`src/rtl/cfg_word_deframer.sv`:
```
// Byte-stream to config-word deframer: sync hunt, word count, MSB-first word assembly, status reply.
// Optional trailing checksum byte when CFG_DEFRAMER_CHECKSUM_EN is defined.
module cfg_word_deframer #(
  parameter int unsigned WORD_WIDTH     = 32,
  parameter logic [31:0] SYNC_WORD      = 32'hFAB0_FAB1,
  parameter int unsigned LEN_BYTES      = 2,
  parameter int unsigned STROBE_GAP     = 0,
  parameter int unsigned TIMEOUT_CYCLES = 12000
) (
  input  logic                  clk_i,
  input  logic                  reset_i,
  input  logic [7:0]            out_data_i,
  input  logic                  out_valid_i,
  output logic                  out_ready_o,
  output logic [7:0]            in_data_o,
  output logic                  in_valid_o,
  input  logic                  in_ready_i,
  output logic                  word_write_strobe_o,
  output logic [WORD_WIDTH-1:0] write_data_o,
  output logic                  busy_o
);
  localparam int unsigned BPW = WORD_WIDTH / 8;
  localparam int unsigned NW  = LEN_BYTES * 8;
  localparam int unsigned TW  = $clog2(TIMEOUT_CYCLES + 1);
  localparam int unsigned BW  = (BPW > 1) ? $clog2(BPW) : 1;
  localparam int unsigned LW  = (LEN_BYTES > 1) ? $clog2(LEN_BYTES) : 1;

  localparam logic [7:0] ST_ACK  = 8'h06;
  localparam logic [7:0] ST_CERR = 8'h15;
  localparam logic [7:0] ST_TMO  = 8'h18;

  typedef enum logic [2:0] {S_HUNT, S_LEN, S_DATA, S_GAP, S_CSUM, S_RESP} state_t;

  state_t                state_q;
  logic [23:0]           hunt_q;
  logic [NW-1:0]         n_q;
  logic [LW-1:0]         lcnt_q;
  logic [BW-1:0]         bcnt_q;
  logic [TW-1:0]         tcnt_q;
  logic [7:0]            gcnt_q;
  logic                  done_q;
  logic                  acc;
  logic [31:0]           hunt_nxt;
  logic [NW-1:0]         n_nxt;
  logic [WORD_WIDTH-1:0] word_nxt;

  assign acc      = out_valid_i & out_ready_o;
  assign hunt_nxt = {hunt_q, out_data_i};
  assign busy_o   = (state_q != S_HUNT);

  if (LEN_BYTES > 1) begin : g_len
    assign n_nxt = {n_q[NW-9:0], out_data_i};
  end else begin : g_len1
    assign n_nxt = out_data_i;
  end

  // Only the leading WORD_WIDTH-8 bits need storage; the final byte goes straight to write_data_o.
  if (BPW > 1) begin : g_asm
    logic [WORD_WIDTH-9:0] asm_q;
    always_ff @(posedge clk_i) begin
      if (reset_i)                       asm_q <= '0;
      else if (acc && state_q == S_DATA) asm_q <= word_nxt[WORD_WIDTH-9:0];
    end
    assign word_nxt = {asm_q, out_data_i};
  end else begin : g_byte
    assign word_nxt = out_data_i;
  end

`ifdef CFG_DEFRAMER_CHECKSUM_EN
  logic [7:0] sum_q;
  logic [7:0] sum_nxt;
  assign sum_nxt = sum_q + out_data_i;
`endif

  task automatic to_resp(input logic [7:0] code);
    state_q     <= S_RESP;
    out_ready_o <= 1'b0;
    in_valid_o  <= 1'b1;
    in_data_o   <= code;
  endtask

  task automatic end_payload();
`ifdef CFG_DEFRAMER_CHECKSUM_EN
    state_q     <= S_CSUM;
    out_ready_o <= 1'b1;
    tcnt_q      <= '0;
`else
    to_resp(ST_ACK);
`endif
  endtask

  // Idle cycle inside a frame: advance the inter-byte timer.
  task automatic tick();
    if (tcnt_q == TW'(TIMEOUT_CYCLES - 1)) to_resp(ST_TMO);
    else                                   tcnt_q <= tcnt_q + 1'b1;
  endtask

  always_ff @(posedge clk_i) begin
    if (reset_i) begin
      state_q             <= S_HUNT;
      out_ready_o         <= 1'b0;
      in_valid_o          <= 1'b0;
      in_data_o           <= '0;
      word_write_strobe_o <= 1'b0;
      write_data_o        <= '0;
      hunt_q              <= '0;
      n_q                 <= '0;
      lcnt_q              <= '0;
      bcnt_q              <= '0;
      tcnt_q              <= '0;
      gcnt_q              <= '0;
      done_q              <= 1'b0;
`ifdef CFG_DEFRAMER_CHECKSUM_EN
      sum_q               <= '0;
`endif
    end else begin
      word_write_strobe_o <= 1'b0;
`ifdef CFG_DEFRAMER_CHECKSUM_EN
      if (acc && (state_q == S_LEN || state_q == S_DATA)) sum_q <= sum_nxt;
`endif
      unique case (state_q)
        S_HUNT: begin
          out_ready_o <= 1'b1;
          if (acc) begin
            hunt_q <= hunt_nxt[23:0];
            if (hunt_nxt == SYNC_WORD) begin
              state_q <= S_LEN;
              hunt_q  <= '0;
              n_q     <= '0;
              lcnt_q  <= '0;
              tcnt_q  <= '0;
`ifdef CFG_DEFRAMER_CHECKSUM_EN
              sum_q   <= '0;
`endif
            end
          end
        end
        S_LEN: begin
          if (acc) begin
            n_q    <= n_nxt;
            tcnt_q <= '0;
            if (lcnt_q == LW'(LEN_BYTES - 1)) begin
              lcnt_q <= '0;
              bcnt_q <= '0;
              if (n_nxt == '0) end_payload();
              else             state_q <= S_DATA;
            end else begin
              lcnt_q <= lcnt_q + 1'b1;
            end
          end else begin
            tick();
          end
        end
        S_DATA: begin
          if (acc) begin
            tcnt_q <= '0;
            if (bcnt_q == BW'(BPW - 1)) begin
              bcnt_q              <= '0;
              word_write_strobe_o <= 1'b1;
              write_data_o        <= word_nxt;
              if (n_q != '0) n_q <= n_q - 1'b1;
              if (STROBE_GAP > 0) begin
                state_q     <= S_GAP;
                out_ready_o <= 1'b0;
                gcnt_q      <= 8'(STROBE_GAP - 1);
                done_q      <= (n_q == NW'(1));
              end else if (n_q == NW'(1)) begin
                end_payload();
              end
            end else begin
              bcnt_q <= bcnt_q + 1'b1;
            end
          end else begin
            tick();
          end
        end
        S_GAP: begin
          if (gcnt_q == '0) begin
            if (done_q) end_payload();
            else begin
              state_q     <= S_DATA;
              out_ready_o <= 1'b1;
            end
          end else begin
            gcnt_q <= gcnt_q - 1'b1;
          end
        end
`ifdef CFG_DEFRAMER_CHECKSUM_EN
        S_CSUM: begin
          if (acc) to_resp((sum_nxt == 8'h00) ? ST_ACK : ST_CERR);
          else     tick();
        end
`endif
        S_RESP: begin
          if (in_ready_i) begin
            in_valid_o  <= 1'b0;
            state_q     <= S_HUNT;
            out_ready_o <= 1'b1;
            hunt_q      <= '0;
          end
        end
        default: begin
          state_q     <= S_HUNT;
          out_ready_o <= 1'b1;
          in_valid_o  <= 1'b0;
        end
      endcase
    end
  end
endmodule

```
`config.mk`:
```
export PLATFORM = asap7
export DESIGN_NAME = cfg_word_deframer
export DESIGN_NICKNAME = d
export VERILOG_FILES = /design/src/rtl/cfg_word_deframer.sv
export SDC_FILE = /design/constraint.sdc
export NUM_CORES = 1
export LEC_CHECK = 0
export BUFFER_PORTS_ARGS = -buffer_cell BUFx3_ASAP7_75t_R
export CORE_MARGIN = 1
export CORE_UTILIZATION = 30
export CORNER = TC
export CTS_BUF_LIST = BUFx8_ASAP7_75t_R BUFx16f_ASAP7_75t_R
export CTS_CLUSTER_SIZE = 12
export DETAILED_ROUTE_END_ITERATION = 8
export PLACE_DENSITY = 0.47
export SYNTH_ARGS = -nofsm -noshare
export SYNTH_HDL_FRONTEND = slang
export SYNTH_SLANG_ARGS = --single-unit
export TNS_END_PERCENT = 50
```
`constraint.sdc`:
```
# times in ps, capacitances in fF
create_clock -name clk_i -period 320 [get_ports clk_i]
set_input_delay 48 -clock clk_i [delete_from_list [all_inputs] [get_ports clk_i]]
set_output_delay 48 -clock clk_i [all_outputs]
set_load 2 [all_outputs]
```
# Word-level counts from Yosys, hierarchy flattened
# Cells that the tools add are included.
# W data, S select, Z words.
# word_totals
reg_bits	135
in_bits	12
out_inout_bits	44
elab_cells	138
# classes
n_addsub	5
n_eq_ne	22
muxes	66
bitwise_logic	6
reduce_logical	26
# op_table
op	count
$mux W16	6
$mux W24	3
$mux W14	4
$mux W8	7
$pmux W16 S3	1
$pmux W24 S2	1
$mux W3	11
$eq A32 B32 Y1 const B	1
$pmux W14 S2	1
$mux W1	22
$reduce_and A7 Y1	3
$eq A16 B1 Y1 const B	1
$logic_not A16 Y1	1
$pmux W8 S2	1
$reduce_bool A16 Y1	1
$sub A16 B1 Y16 const B	1
$pmux W3 S5	1
$add A14 B1 Y14 const B	1
$eq A14 B14 Y1 const B	1
$ne A2 B2 Y1 const B	7
$reduce_and A4 Y1	3
$ne A3 B3 Y1 const B	3
$reduce_bool A3 Y1	3
$logic_not A8 Y1	1
24 further kinds	40

# Logic depth before layout (Yosys ltp)
# Gate-level depths: netlist of the first run.
# depth
ltp_word	5
depth_mapped	9
depth_no_buf	6

# Worst setup path after synthesis of the first run
# No wires, ideal clock.
# synth_timing
path_kind	register to register
start	register tcnt_q[0]
end	register tcnt_q[12]
t_arrival_ps	289.5
required_time_ps	300.4
path_slack_ps	10.9
stages_incl_launch_ff	8
period_less_slack_ps	309.1
path_cell_list	DFFHQNx1 OR3x1 BUFx2 OR5x1 OR3x1 INVx1 AND5x1 AO21x1
# synth_via
elab_chain_cells	4
elab_cells_between_ends	7
cone_classes	add/sub (1); eq/ne (2); mux (3); reduce/logical (1)
# synth_lines
element	line_no	rtl
start, declared	39	logic [TW-1:0] tcnt_q;
start signal, assigned	110	tcnt_q <= '0;
start signal, assigned	131	tcnt_q <= '0;
start signal, assigned	141	tcnt_q <= '0;
$add A14 B1 Y14	95	else tcnt_q <= tcnt_q + 1'b1;
$mux W14	94	if (tcnt_q == TW'(TIMEOUT_CYCLES - 1)) to_resp(ST_TMO);
$mux W14	155	if (acc) begin
$pmux W14 S2	121	unique case (state_q)
# Parallel ways exist; a longest one is shown, timed or not. The select of a mux whose other input is x is not followed.
# A chain may end at the register's enable or synchronous reset.

# Final worst setup path of the first run
# layout_timing
start	register state_q[2]
end	output busy_o
# layout_via
elab_chain_cells	1
# layout_lines
element	line_no	rtl
start, declared	34	state_t state_q;
start signal, assigned	100	state_q <= S_HUNT;
start signal, assigned	127	state_q <= S_LEN;
start signal, assigned	146	else state_q <= S_DATA;
$reduce_bool A3 Y1	49	assign busy_o = (state_q != S_HUNT);
end, declared	20	output logic busy_o
# No other way between the ends.

==> results of run 1 <==
-- synthesized netlist by cell type, types with 11 or more instances --
| cell type | n |
|---|---|
| OA21x2 | 31 |
| AOI211x1 | 13 |
| NAND2x1 | 52 |
| AND4x1 | 13 |
| AND2x2 | 20 |
| AOI21x1 | 26 |
| DFFHQNx1 | 129 |
| AO31x2 | 11 |
| AND3x1 | 29 |
| OR3x1 | 66 |
| OR4x1 | 11 |
| BUFx2 | 54 |
| OR2x2 | 11 |
| INVx1 | 97 |
| NOR2x1 | 36 |
| OA211x2 | 69 |
| AO21x1 | 21 |
-- metrics by stage --
stage | setup TNS [ps] | power (W) | util, % | setup WS, ps | hold slack [ps]
floorplan | 0 | 0.0009252 | - | 10.86 | 56.59
global placement | -128.7 | 0.001018 | 33.59 | -12.78 | 60.48
finish | 0 | 0.001706 | 36.05 | 10.50 | 6.857
detailed placement | -169.0 | 0.001016 | 33.59 | -16.67 | 61.35
global route | 0 | 0.001751 | 36.05 | 2.454 | 4.322
CTS | 0 | 0.001714 | 36.02 | 8.662 | 5.220
-- state kept, by name, summed over array words and instances (netlist names), 2 cells and up --
register      count
state_q           3
hunt_q           24
in_data_o         2
bcnt_q            2
tcnt_q           14
n_q              16
g_asm.asm_q      24
gcnt_q            8
write_data_o     32
-- critical path: cells and delay by family (launching register included) --
kind / cells / cell delay (ps)
buffers and inverters: 3 / 82
flip-flops: 1 / 57
AND/OR/NAND/NOR: 1 / 45
-- power by group --
group,switching [W],internal (W)
Combinational,0.000248,0.000199
Sequential,0.0000230,0.000535
Clock,0.000242,0.000459
-- layout make-up --
cell class	instances	area, um2	share of cell area (%)
flip-flops and latches	129	37.62	32.57
repair buffers	118	11.01	9.530
inverters	98	4.330	3.749
clock buffers	22	6.765	5.857
well taps	132	3.849	3.332
multi-input cells	472	50.83	44.00
clock inverters	9	0.9331	0.8079
tie cells	4	0.1750	0.1515
-- layer usage --
| metal | vias up | track usage, % | part of all wire, % |
|---|---|---|---|
| M3 | 221 | 12.51 | 47 |
| M1 | 2816 | - | - |
| M2 | 3883 | 16.77 | 46 |
| M5 | 0 | 1.762 | 1.9 |
| M6 | 0 | 0 | 0 |
| M7 | - | 0 | 0 |
| M4 | 47 | 1.727 | 5.1 |
-- kinds of logic (layout without fill, tap and decap cells) --
group,Yosys count,after routing,share of synthesized area [%]
compound gates,206,206,26.40
xor+xnor,9,9,1.481
buf+inv,159,247,9.230
flops,129,129,38.59
other cells,1,4,0.04488
simple gates,257,257,24.25
-- worst min-delay path by stage --
stage / end / slack (ps) / cells past startpoint
finish: g_asm.asm_q[2] / 7 / 2
global route: g_asm.asm_q[2] / 4 / 2
global placement: gcnt_q[7] / 60 / 2
CTS: g_asm.asm_q[2] / 5 / 2
floorplan: in_valid_o / 57 / 1
detailed placement: gcnt_q[7] / 61 / 2
-- what timing repair did --
| action | in CTS | in global routing |
|---|---|---|
| cloned | 0 | 0 |
| endpoints found under the hold margin | 4 | 0 |
| gates resized for setup | 1 | 2 |
| setup endpoints to repair | 1 | 14 |
| hold buffers | 1 | 0 |
==> impl_metrics.prom, run 1 <==
# TYPE chip_impl_metric gauge
chip_impl_info{name="outcome",value="complete, no violations"} 1
chip_impl_metric{name="die_area",unit="um2"} 401.0
chip_impl_metric{name="place_congestion",unit=""} 0.5456
chip_impl_metric{name="proportion_of_layout_cells_with_a_drive_suffix_above_1",unit="%"} 36.38
chip_impl_metric{name="io_buffer_count",unit=""} 51
chip_impl_metric{name="routedWlPerCell",unit="um"} 2.251
chip_impl_metric{name="grtUsageTotal",unit="%"} 6.707
chip_impl_metric{name="pwr_density_cell",unit="nW/um2"} 14770
chip_impl_metric{name="finalHoldViolations",unit=""} 0
chip_impl_metric{name="crit_path_max_fanout",unit=""} 8
chip_impl_metric{name="finalMaxSlewViolations",unit=""} 0
chip_impl_metric{name="violation_count_after_the_first_detailed_routing_iteration",unit=""} 192
chip_impl_metric{name="wirelength_m2",unit="um"} 1024
chip_impl_info{name="hold_path_startpoint",value="out_data_i[2]"} 1
chip_impl_metric{name="slew_headroom",unit="%"} 58.79
chip_impl_metric{name="num_vias",unit=""} 6967
chip_impl_info{name="rr_startpoint",value="n_q[4]"} 1
chip_impl_metric{name="routed_via_density",unit=""} 7.080
chip_impl_metric{name="timing.clock.skew",unit="ps"} 7.205
chip_impl_info{name="cp_cell_sequence",value="BUFx3, AND3x1, INVx2, BUFx3"} 1
chip_impl_metric{name="route.m3.wl",unit="um"} 1033
chip_impl_metric{name="worst_slew_pin_slew",unit="ps"} 131.9
chip_impl_metric{name="leakage",unit="nW"} 119.6
chip_impl_metric{name="clock_latency",unit="ps"} 79
chip_impl_info{name="mostFrequentLayoutCell",value="DFFHQNx1"} 1
chip_impl_metric{name="finalSetupViolCount",unit=""} 0
chip_impl_info{name="ys_dominant_reg_cell",value="DFFHQNx1"} 1
chip_impl_metric{name="reg2reg_slack",unit="ps"} 13
chip_impl_info{name="launching_element_of_the_worst_setup_path",value="state_q[2]"} 1
chip_impl_metric{name="design_area",unit="um2"} 115.5
chip_impl_metric{name="place_hpwl",unit="um"} 1545
chip_impl_metric{name="cts_setup_buffers",unit=""} 0
chip_impl_info{name="ctsRootBufferMaster",value="BUFx8"} 1
chip_impl_metric{name="post-route-drc-count",unit=""} 0
chip_impl_info{name="hp-class",value="in -> reg"} 1
chip_impl_metric{name="timing.reg2reg.worst_path_depth",unit=""} 6
chip_impl_metric{name="num-fill-cells",unit=""} 1549
chip_impl_info{name="worst-setup-path-type",value="reg -> out"} 1
chip_impl_metric{name="detailroute.wirelength.m4",unit="um"} 113
chip_impl_info{name="tritoncts",value="built"} 1
chip_impl_metric{name="synth-warning-count",unit=""} 1
chip_impl_metric{name="critPathArrivalTime",unit="ps"} 262
chip_impl_metric{name="max_freq",unit="GHz"} 3.231
chip_impl_metric{name="grt_max_degree",unit=""} 66
chip_impl_metric{name="synth_area",unit="um2"} 97.47
chip_impl_metric{name="coreArea",unit="um2"} 320.4
chip_impl_metric{name="synth_seq_cells",unit=""} 129
chip_impl_info{name="critical_path.endpoint",value="busy_o"} 1
chip_impl_metric{name="clock_tree.htree_level_count",unit=""} 4
chip_impl_info{name="critPathCaptureType",value="output pin"} 1
chip_impl_metric{name="drt_pass1_iterations",unit=""} 4
chip_impl_metric{name="asyncSetResetFlopFracSynth",unit="%"} 0
chip_impl_metric{name="placementRows",unit=""} 66
chip_impl_metric{name="yosysTopAreaCellShare",unit="%"} 38.59
chip_impl_metric{name="required",unit="ps"} 272
chip_impl_info{name="setup_repair_after_global_routing_missed_its_margin",value="no"} 1
chip_impl_info{name="critical-path-slowest-cell",value="DFFHQNx1"} 1
chip_impl_info{name="netlist_top_cells_area",value="DFFHQNx1 (39%), OA211x2 (8.3%), OR3x1 (5.9%), NAND2x1 (4.7%), INVx1 (4.4%)"} 1
chip_impl_metric{name="first_pass_grt_wire_length",unit="um"} 3413
chip_impl_metric{name="worst_ir_drop_vdd",unit="uV"} 5565
chip_impl_metric{name="vias_in_the_first_global_route",unit=""} 6323
chip_impl_metric{name="placement.cell_area",unit="um2"} 107.6
chip_impl_metric{name="cts_sinks",unit=""} 129
chip_impl_metric{name="synthesis.area_per_instance",unit="um2"} 0.1281
chip_impl_metric{name="io_pins",unit=""} 56
chip_impl_metric{name="area_delta_synth_final",unit="%"} 18.50
chip_impl_metric{name="yosysSeqAreaShare",unit="%"} 38.59
chip_impl_metric{name="place_inst",unit=""} 952
chip_impl_metric{name="synthDistinctLibCells",unit=""} 38
chip_impl_info{name="critPathMostFrequentCell",value="BUFx3"} 1
chip_impl_metric{name="insertedDiodeCount",unit=""} 0
chip_impl_info{name="timing.rr.end",value="state_q[2]"} 1
chip_impl_metric{name="nets",unit=""} 852
chip_impl_metric{name="drt_wl_total",unit="um"} 2215
chip_impl_metric{name="finalCritPeriodShare",unit="%"} 96.72
chip_impl_metric{name="die-width",unit="um"} 20.02
chip_impl_info{name="most-common-layout-cells",value="DFFHQNx1 (129), BUFx3 (107), INVx1 (96), OA211x2 (69), OR3x1 (66)"} 1
chip_impl_metric{name="antenna_nets_post_route",unit=""} 0
chip_impl_metric{name="die_h",unit="um"} 20.02
chip_impl_info{name="synth.largest_area_cell",value="DFFHQNx1"} 1
chip_impl_metric{name="tritoncts.num_buffers",unit=""} 17
chip_impl_metric{name="path_clk_slew",unit="ps"} 12
chip_impl_metric{name="slowest_delay",unit="ps"} 57
chip_impl_metric{name="post_synth_inst_count",unit=""} 761
chip_impl_info{name="critical_path.startpoint_type",value="flop"} 1
chip_impl_metric{name="start_util",unit="%"} 30.42
chip_impl_metric{name="final_cells",unit=""} 984
chip_impl_metric{name="period_minus_slack",unit="ps"} 309.5
chip_impl_metric{name="clk_path_buf_depth",unit=""} 2
chip_impl_metric{name="residual_overflow_from_global_routing",unit=""} 0
chip_impl_metric{name="max_cap_violations",unit=""} 0
(Power assumes the default switching activity.)
==> inputs of run 2 (changes only) <==
--- a/config.mk
+++ b/config.mk
@@ -12,7 +12,9 @@
 export CTS_BUF_LIST = BUFx8_ASAP7_75t_R BUFx16f_ASAP7_75t_R
 export CTS_CLUSTER_SIZE = 12
 export DETAILED_ROUTE_END_ITERATION = 8
+export GPL_TIMING_DRIVEN = 0
 export PLACE_DENSITY = 0.47
+export SETUP_SLACK_MARGIN = 20.0
 export SYNTH_ARGS = -nofsm -noshare
 export SYNTH_HDL_FRONTEND = slang
 export SYNTH_SLANG_ARGS = --single-unit
==> run 2 against run 1 <==
  * First-iteration DRC count decreased by 22%
  * Critical path depth up 4
  * Core utilization rose by 1.1 points
  * Flip-flop and latch count is the same
  * Cell count grew 2.5%
  * Fmax up 2.5%
  * Critical endpoint is now n_q[6]
==> impl_metrics.prom, run 2 (synthesis results as in run 1) <==
# TYPE chip_impl_metric gauge
chip_impl_info{name="outcome",value="complete, no violations"} 1
chip_impl_metric{name="die_h",unit="um"} 20.02
chip_impl_metric{name="tritoncts.num_buffers",unit=""} 17
chip_impl_metric{name="max_cap_violations",unit=""} 0
chip_impl_metric{name="nets",unit=""} 876
chip_impl_metric{name="grt_max_degree",unit=""} 17
chip_impl_metric{name="coreArea",unit="um2"} 320.4
chip_impl_metric{name="power.switching_fraction",unit="%"} 33.23
chip_impl_metric{name="critPathArrivalTime",unit="ps"} 365
chip_impl_metric{name="routed_via_density",unit=""} 7.253
chip_impl_metric{name="placementRows",unit=""} 66
chip_impl_info{name="critical_path.startpoint_type",value="flop"} 1
chip_impl_metric{name="internal_power",unit="W"} 0.001159
chip_impl_metric{name="vias_in_the_first_global_route",unit=""} 6639
chip_impl_info{name="hp-class",value="in -> reg"} 1
chip_impl_metric{name="post-route-worst-setup-slack",unit="ps"} 18.06
chip_impl_metric{name="insertedDiodeCount",unit=""} 0
chip_impl_metric{name="max_freq",unit="GHz"} 3.312
chip_impl_metric{name="postCtsHoldBufs",unit=""} 0
chip_impl_metric{name="io_pins",unit=""} 56
chip_impl_metric{name="worst_ir_drop_vdd",unit="uV"} 5705
chip_impl_info{name="ctsRootBufferMaster",value="BUFx8"} 1
chip_impl_info{name="worst-setup-path-type",value="reg -> reg"} 1
chip_impl_metric{name="drt_wl_total",unit="um"} 2442
chip_impl_metric{name="finalHoldViolations",unit=""} 0
chip_impl_metric{name="routedWlPerCell",unit="um"} 2.420
chip_impl_metric{name="preCtsSetupSlack",unit="ps"} -37.93
chip_impl_metric{name="largest_register_ff_count",unit=""} 32
chip_impl_metric{name="grtUsageTotal",unit="%"} 7.351
chip_impl_metric{name="timing.clock.skew",unit="ps"} 7.862
chip_impl_metric{name="clk_path_buf_depth",unit=""} 2
chip_impl_metric{name="path_clk_slew",unit="ps"} 14
chip_impl_metric{name="required",unit="ps"} 383
chip_impl_metric{name="die_area",unit="um2"} 401.0
chip_impl_metric{name="finalMaxSlewViolations",unit=""} 0
chip_impl_info{name="setup_repair_after_global_routing_missed_its_margin",value="yes"} 1
chip_impl_metric{name="place_hpwl",unit="um"} 1716
chip_impl_info{name="critPathCaptureType",value="flop"} 1
chip_impl_metric{name="slowest_delay",unit="ps"} 53
chip_impl_metric{name="area_delta_synth_final",unit="%"} 21.97
chip_impl_metric{name="die-width",unit="um"} 20.02
chip_impl_metric{name="violation_count_after_the_first_detailed_routing_iteration",unit=""} 150
chip_impl_info{name="mostFrequentLayoutCell",value="DFFHQNx1"} 1
chip_impl_metric{name="num-fill-cells",unit=""} 1555
chip_impl_info{name="max_flop_register",value="write_data_o"} 1
chip_impl_info{name="reg_top3",value="write_data_o x32, g_asm.asm_q x24, hunt_q x24"} 1
chip_impl_metric{name="first_pass_grt_wire_length",unit="um"} 3687
chip_impl_metric{name="residual_overflow_from_global_routing",unit=""} 0
chip_impl_metric{name="leakage",unit="nW"} 122.3
chip_impl_info{name="most-common-layout-cells",value="DFFHQNx1 (129), INVx1 (95), BUFx3 (82), OA211x2 (69), OR3x1 (66)"} 1
chip_impl_metric{name="crit_path_max_fanout",unit=""} 8
chip_impl_info{name="tritoncts",value="built"} 1
chip_impl_info{name="critPathMostFrequentCell",value="BUFx6f"} 1
chip_impl_metric{name="post-route-drc-count",unit=""} 0
chip_impl_metric{name="drt_pass1_iterations",unit=""} 3
chip_impl_metric{name="finalCritPeriodShare",unit="%"} 94.36
chip_impl_metric{name="clock_latency",unit="ps"} 81
chip_impl_metric{name="pwr_density_cell",unit="nW/um2"} 14600
chip_impl_metric{name="proportion_of_layout_cells_with_a_drive_suffix_above_1",unit="%"} 39.22
chip_impl_metric{name="cts_sinks",unit=""} 129
chip_impl_metric{name="num_vias",unit=""} 7318
chip_impl_metric{name="power.switching",unit="W"} 0.0005768
chip_impl_metric{name="antenna_nets_post_route",unit=""} 0
chip_impl_metric{name="finalSetupViolCount",unit=""} 0
chip_impl_info{name="critical-path-slowest-cell",value="DFFHQNx1"} 1
chip_impl_metric{name="io_buffer_count",unit=""} 50
chip_impl_metric{name="combPwrFrac",unit="%"} 27.4
chip_impl_metric{name="period_minus_slack",unit="ps"} 301.9
chip_impl_metric{name="clock_tree.htree_level_count",unit=""} 4
chip_impl_metric{name="power.share.sequential",unit="%"} 32.1
chip_impl_metric{name="worst_slew_pin_slew",unit="ps"} 73.45
chip_impl_metric{name="report.power.total",unit="W"} 0.001736
chip_impl_metric{name="clkPwrFrac",unit="%"} 40.4
chip_impl_metric{name="slew_headroom",unit="%"} 77.05
chip_impl_metric{name="place_congestion",unit=""} 0.5389
chip_impl_info{name="cp_cell_sequence",value="BUFx6f, INVx4, OR5x1, BUFx6f, OR3x2, OAI21x1, BUFx3, AO32x1"} 1
chip_impl_metric{name="start_util",unit="%"} 30.42
chip_impl_metric{name="final_core_utilization",unit="%"} 37.10
==> run 2: changes by cell type in the layout (fill, tap and decap cells not counted), moves of 4 or more <==
cell          previous run  this run
BUFx4f                   0         4
CKINVDCx6p67             0         4
BUFx3                  107        82
BUFx2                    1        44
==> run 2: worst paths after layout <==
path	start	end	slack (ps)	depth (start not counted)
setup / recovery	state_q[2]	n_q[6]	18	8
hold / removal	out_data_i[0]	n_q[0]	8	3
setup reg to reg	state_q[2]	n_q[6]	18	8
hold reg to reg	gcnt_q[7]	gcnt_q[7]	60	2
==> run 2: critical path: cells and delay by family, from the launching register on <==
family	cells	cell delay, ps
and+or+nand+nor	2	97
buffers and inverters	4	88
DFF	1	53
AOI/OAI and AO/OA	2	45
==> run 2: metrics by stage <==
stage | TNS (ps) | instance area [um2] | hold slack, ps | std cells
finish | 0 | 118.9 | 8.133 | 1009
global route | 0 | 118.9 | 4.833 | 1009
CTS | 0 | 117.1 | 5.268 | 995
detailed placement | -535.4 | 105.9 | 59.79 | 946
global placement | -588.6 | 105.9 | 60.47 | 946
floorplan | 0 | 97.69 | 56.59 | 764
==> run 2: power by group through the flow <==
stage	Sequential [W]	Clock, W	Combinational (W)
after floorplan	0.000570	0	0.000355
after global placement	0.000575	0	0.000424
after detailed placement	0.000575	0	0.000422
after CTS	0.000558	0.000708	0.000451
after global routing	0.000558	0.000727	0.000495
final	0.000558	0.000702	0.000476
==> run 2: layout make-up <==
| type | instances | area (um2) | area share (%) |
|---|---|---|---|
| Sequential cell | 129 | 37.62 | 31.64 |
| Multi-Input combinational cell | 473 | 51.41 | 43.24 |
| Inverter | 98 | 4.359 | 3.667 |
| Buffer | 61 | 5.322 | 4.476 |
| Tap cell | 132 | 3.849 | 3.238 |
| Clock buffer | 18 | 5.628 | 4.734 |
| Clock inverter | 14 | 3.397 | 2.858 |
| Timing Repair Buffer | 80 | 7.130 | 5.997 |
| Tie cell | 4 | 0.1750 | 0.1472 |
==> run 2: layer usage <==
metal | up-vias | wire (um) | GRT usage (%)
M5 | 0 | 42 | 1.591
M6 | 0 | 0 | 0
M3 | 279 | 1178 | 14.50
M1 | 2867 | - | -
M2 | 4126 | 1091 | 17.77
M4 | 46 | 129 | 1.843
M7 | - | 0 | 0
==> run 2: repair_timing <==
action / in CTS / in global routing
gates resized for setup: 21 / 15
setup endpoints to repair: 85 / 51
cloned: 1 / 2
pin swaps: 5 / 7
setup buffers: 16 / 12
==> inputs of run 3 (changes only) <==
--- a/config.mk
+++ b/config.mk
@@ -14,6 +14,7 @@
 export DETAILED_ROUTE_END_ITERATION = 8
 export GPL_TIMING_DRIVEN = 0
 export PLACE_DENSITY = 0.47
+export RECOVER_POWER = 100
 export SETUP_SLACK_MARGIN = 20.0
 export SYNTH_ARGS = -nofsm -noshare
 export SYNTH_HDL_FRONTEND = slang
==> run 3 against run 2 <==
  * Fmax shrank 1.8%
  * Final area shrank 0.94%
  * Sequential share of layout area grew 0.30 points
  * Power shrank 0.57%
  * Clock skew shrank 0.56 ps
  * Core utilization shrank 0.35 points
  * Critical endpoint is now tcnt_q[2]
==> impl_metrics.prom, run 3 (synthesis results as in run 1) <==
# TYPE chip_impl_metric gauge
chip_impl_metric{name="path_clk_slew",unit="ps"} 14
chip_impl_metric{name="final_core_utilization",unit="%"} 36.75
chip_impl_metric{name="place_hpwl",unit="um"} 1716
chip_impl_metric{name="first_pass_grt_wire_length",unit="um"} 3687
chip_impl_info{name="most-common-layout-cells",value="DFFHQNx1 (129), INVx1 (95), BUFx2 (95), OA211x2 (69), OR3x1 (66)"} 1
chip_impl_metric{name="place_congestion",unit=""} 0.5389
chip_impl_metric{name="report.power.total",unit="W"} 0.001726
chip_impl_metric{name="residual_overflow_from_global_routing",unit=""} 0
chip_impl_metric{name="worst_ir_drop_vdd",unit="uV"} 5709
chip_impl_info{name="setup_repair_after_global_routing_missed_its_margin",value="yes"} 1
chip_impl_metric{name="die-width",unit="um"} 20.02
chip_impl_metric{name="post-route-worst-setup-slack",unit="ps"} 12.43
chip_impl_metric{name="nets",unit=""} 876
chip_impl_metric{name="num-fill-cells",unit=""} 1552
chip_impl_metric{name="leakage",unit="nW"} 118.1
chip_impl_metric{name="routedWlPerCell",unit="um"} 2.421
chip_impl_metric{name="final-seq-area",unit="um2"} 37.62
chip_impl_metric{name="antenna_nets_post_route",unit=""} 0
chip_impl_metric{name="insertedDiodeCount",unit=""} 0
chip_impl_metric{name="crit_path_max_fanout",unit=""} 6
chip_impl_metric{name="die_h",unit="um"} 20.02
chip_impl_info{name="ctsRootBufferMaster",value="BUFx8"} 1
chip_impl_metric{name="grtUsageTotal",unit="%"} 7.351
chip_impl_metric{name="place_inst",unit=""} 946
chip_impl_metric{name="num_vias",unit=""} 7322
chip_impl_metric{name="tritoncts.num_buffers",unit=""} 17
chip_impl_metric{name="multiInputGateArea",unit="um2"} 51.29
chip_impl_metric{name="period_minus_slack",unit="ps"} 307.6
chip_impl_metric{name="proportion_of_layout_cells_with_a_drive_suffix_above_1",unit="%"} 39.11
chip_impl_info{name="critPathMostFrequentCell",value="BUFx2"} 1
chip_impl_metric{name="final_cells",unit=""} 1009
chip_impl_metric{name="finalSetupViolCount",unit=""} 0
chip_impl_info{name="hp-class",value="in -> reg"} 1
chip_impl_metric{name="required",unit="ps"} 392
chip_impl_metric{name="postCtsHoldBufs",unit=""} 0
chip_impl_info{name="worst-setup-path-type",value="reg -> reg"} 1
chip_impl_metric{name="clock_latency",unit="ps"} 80
chip_impl_metric{name="drt_wl_total",unit="um"} 2443
chip_impl_metric{name="finalCritPeriodShare",unit="%"} 96.11
chip_impl_metric{name="clk_path_buf_depth",unit=""} 2
chip_impl_metric{name="post-route-drc-count",unit=""} 0
chip_impl_metric{name="routed_via_density",unit=""} 7.257
chip_impl_metric{name="violation_count_after_the_first_detailed_routing_iteration",unit=""} 178
chip_impl_info{name="critical_path.startpoint_type",value="flop"} 1
chip_impl_metric{name="finalMaxSlewViolations",unit=""} 0
chip_impl_info{name="max_flop_register",value="write_data_o"} 1
chip_impl_metric{name="io_buffer_count",unit=""} 50
chip_impl_metric{name="max_freq",unit="GHz"} 3.251
chip_impl_metric{name="finalHoldViolations",unit=""} 0
chip_impl_metric{name="worstPathBufferInverterCount",unit=""} 2
chip_impl_metric{name="clock_tree.htree_level_count",unit=""} 4
chip_impl_info{name="tritoncts",value="built"} 1
chip_impl_metric{name="timing.clock.skew",unit="ps"} 7.299
chip_impl_metric{name="drt_pass1_iterations",unit=""} 4
chip_impl_metric{name="placementRows",unit=""} 66
chip_impl_metric{name="largest_register_ff_count",unit=""} 32
chip_impl_info{name="cp_top_family",value="simple AND/OR/NAND/NOR gates"} 1
chip_impl_metric{name="cts_sinks",unit=""} 129
chip_impl_info{name="reg_top3",value="write_data_o x32, g_asm.asm_q x24, hunt_q x24"} 1
chip_impl_info{name="critical-path-slowest-cell",value="DFFHQNx1"} 1
chip_impl_metric{name="io_pins",unit=""} 56
chip_impl_metric{name="grt_max_degree",unit=""} 17
chip_impl_metric{name="preCtsSetupSlack",unit="ps"} -37.93
chip_impl_metric{name="start_util",unit="%"} 30.42
chip_impl_metric{name="die_area",unit="um2"} 401.0
chip_impl_metric{name="critPathArrivalTime",unit="ps"} 379
chip_impl_metric{name="area_delta_synth_final",unit="%"} 20.82
chip_impl_info{name="cp_cell_sequence",value="AND4x1, AND5x1, AND2x2, AO31x2, BUFx2, BUFx2, AOI21x1, OA21x2"} 1
chip_impl_info{name="critPathCaptureType",value="flop"} 1
chip_impl_metric{name="coreArea",unit="um2"} 320.4
chip_impl_metric{name="max_cap_violations",unit=""} 0
chip_impl_metric{name="worst_slew_pin_slew",unit="ps"} 73.73
chip_impl_info{name="mostFrequentLayoutCell",value="DFFHQNx1"} 1
chip_impl_metric{name="slowest_delay",unit="ps"} 58
chip_impl_metric{name="slew_headroom",unit="%"} 76.96
chip_impl_metric{name="vias_in_the_first_global_route",unit=""} 6639
chip_impl_info{name="outcome",value="complete, no violations"} 1
chip_impl_metric{name="pwr_density_cell",unit="nW/um2"} 14660
==> run 3: area by class of cell <==
| class | count | area share, % |
|---|---|---|
| multi-input cells | 473 | 43.56 |
| repair buffers | 80 | 5.361 |
| clock inverters | 14 | 2.885 |
| clock buffers | 18 | 4.779 |
| well taps | 132 | 3.269 |
| flip-flops and latches | 129 | 31.94 |
| inverters | 98 | 3.702 |
| tie cells | 4 | 0.1486 |
| plain buffers | 61 | 4.358 |
==> run 3: worst paths after layout <==
path                               startpoint         to  slack (ps)  depth (start not counted)
worst max-delay path                hunt_q[2]  tcnt_q[2]          12                          8
worst min-delay path            out_data_i[1]     n_q[1]           7                          3
worst max register to register      hunt_q[2]  tcnt_q[2]          12                          8
worst min register to register      gcnt_q[7]  gcnt_q[7]          60                          2
==> run 3: worst min-delay path, delay by kind of cell <==
family / cells / cell delay (ps)
buffers and inverters: 1 / 19
AOI/OAI and AO/OA: 2 / 30
==> run 3: what timing repair did <==
item                                    in CTS  in global routing
endpoints found under the setup margin      85                 51
setup buffers                               16                 12
pin swaps                                    5                  7
resized for setup                           21                 15
cloned                                       1                  2
==> run 3: where the power goes <==
group | switching (W) | internal, W
clock network | 0.000292 | 0.000410
logic | 0.000259 | 0.000206
registers | 0.0000243 | 0.000533
==> run 3: per-stage QoR <==
stage	cell area [um2]	hold slack, ps	setup TNS, ps
after detailed placement	105.9	59.79	-535.4
after floorplan	97.69	56.59	0
final	117.8	7.089	0
after global routing	117.8	4.833	0
after global placement	105.9	60.47	-588.6
after CTS	117.1	5.268	0
==> run 3: per-layer routing <==
metal	vias to the layer above	track usage, %	part of all wire (%)	routed length (um)
M7	-	0	0	0
M6	0	0	0	0
M5	0	1.591	1.6	39
M4	43	1.843	4.9	120
M3	279	14.50	48	1173
M2	4133	17.77	45	1110
M1	2867	-	-	-
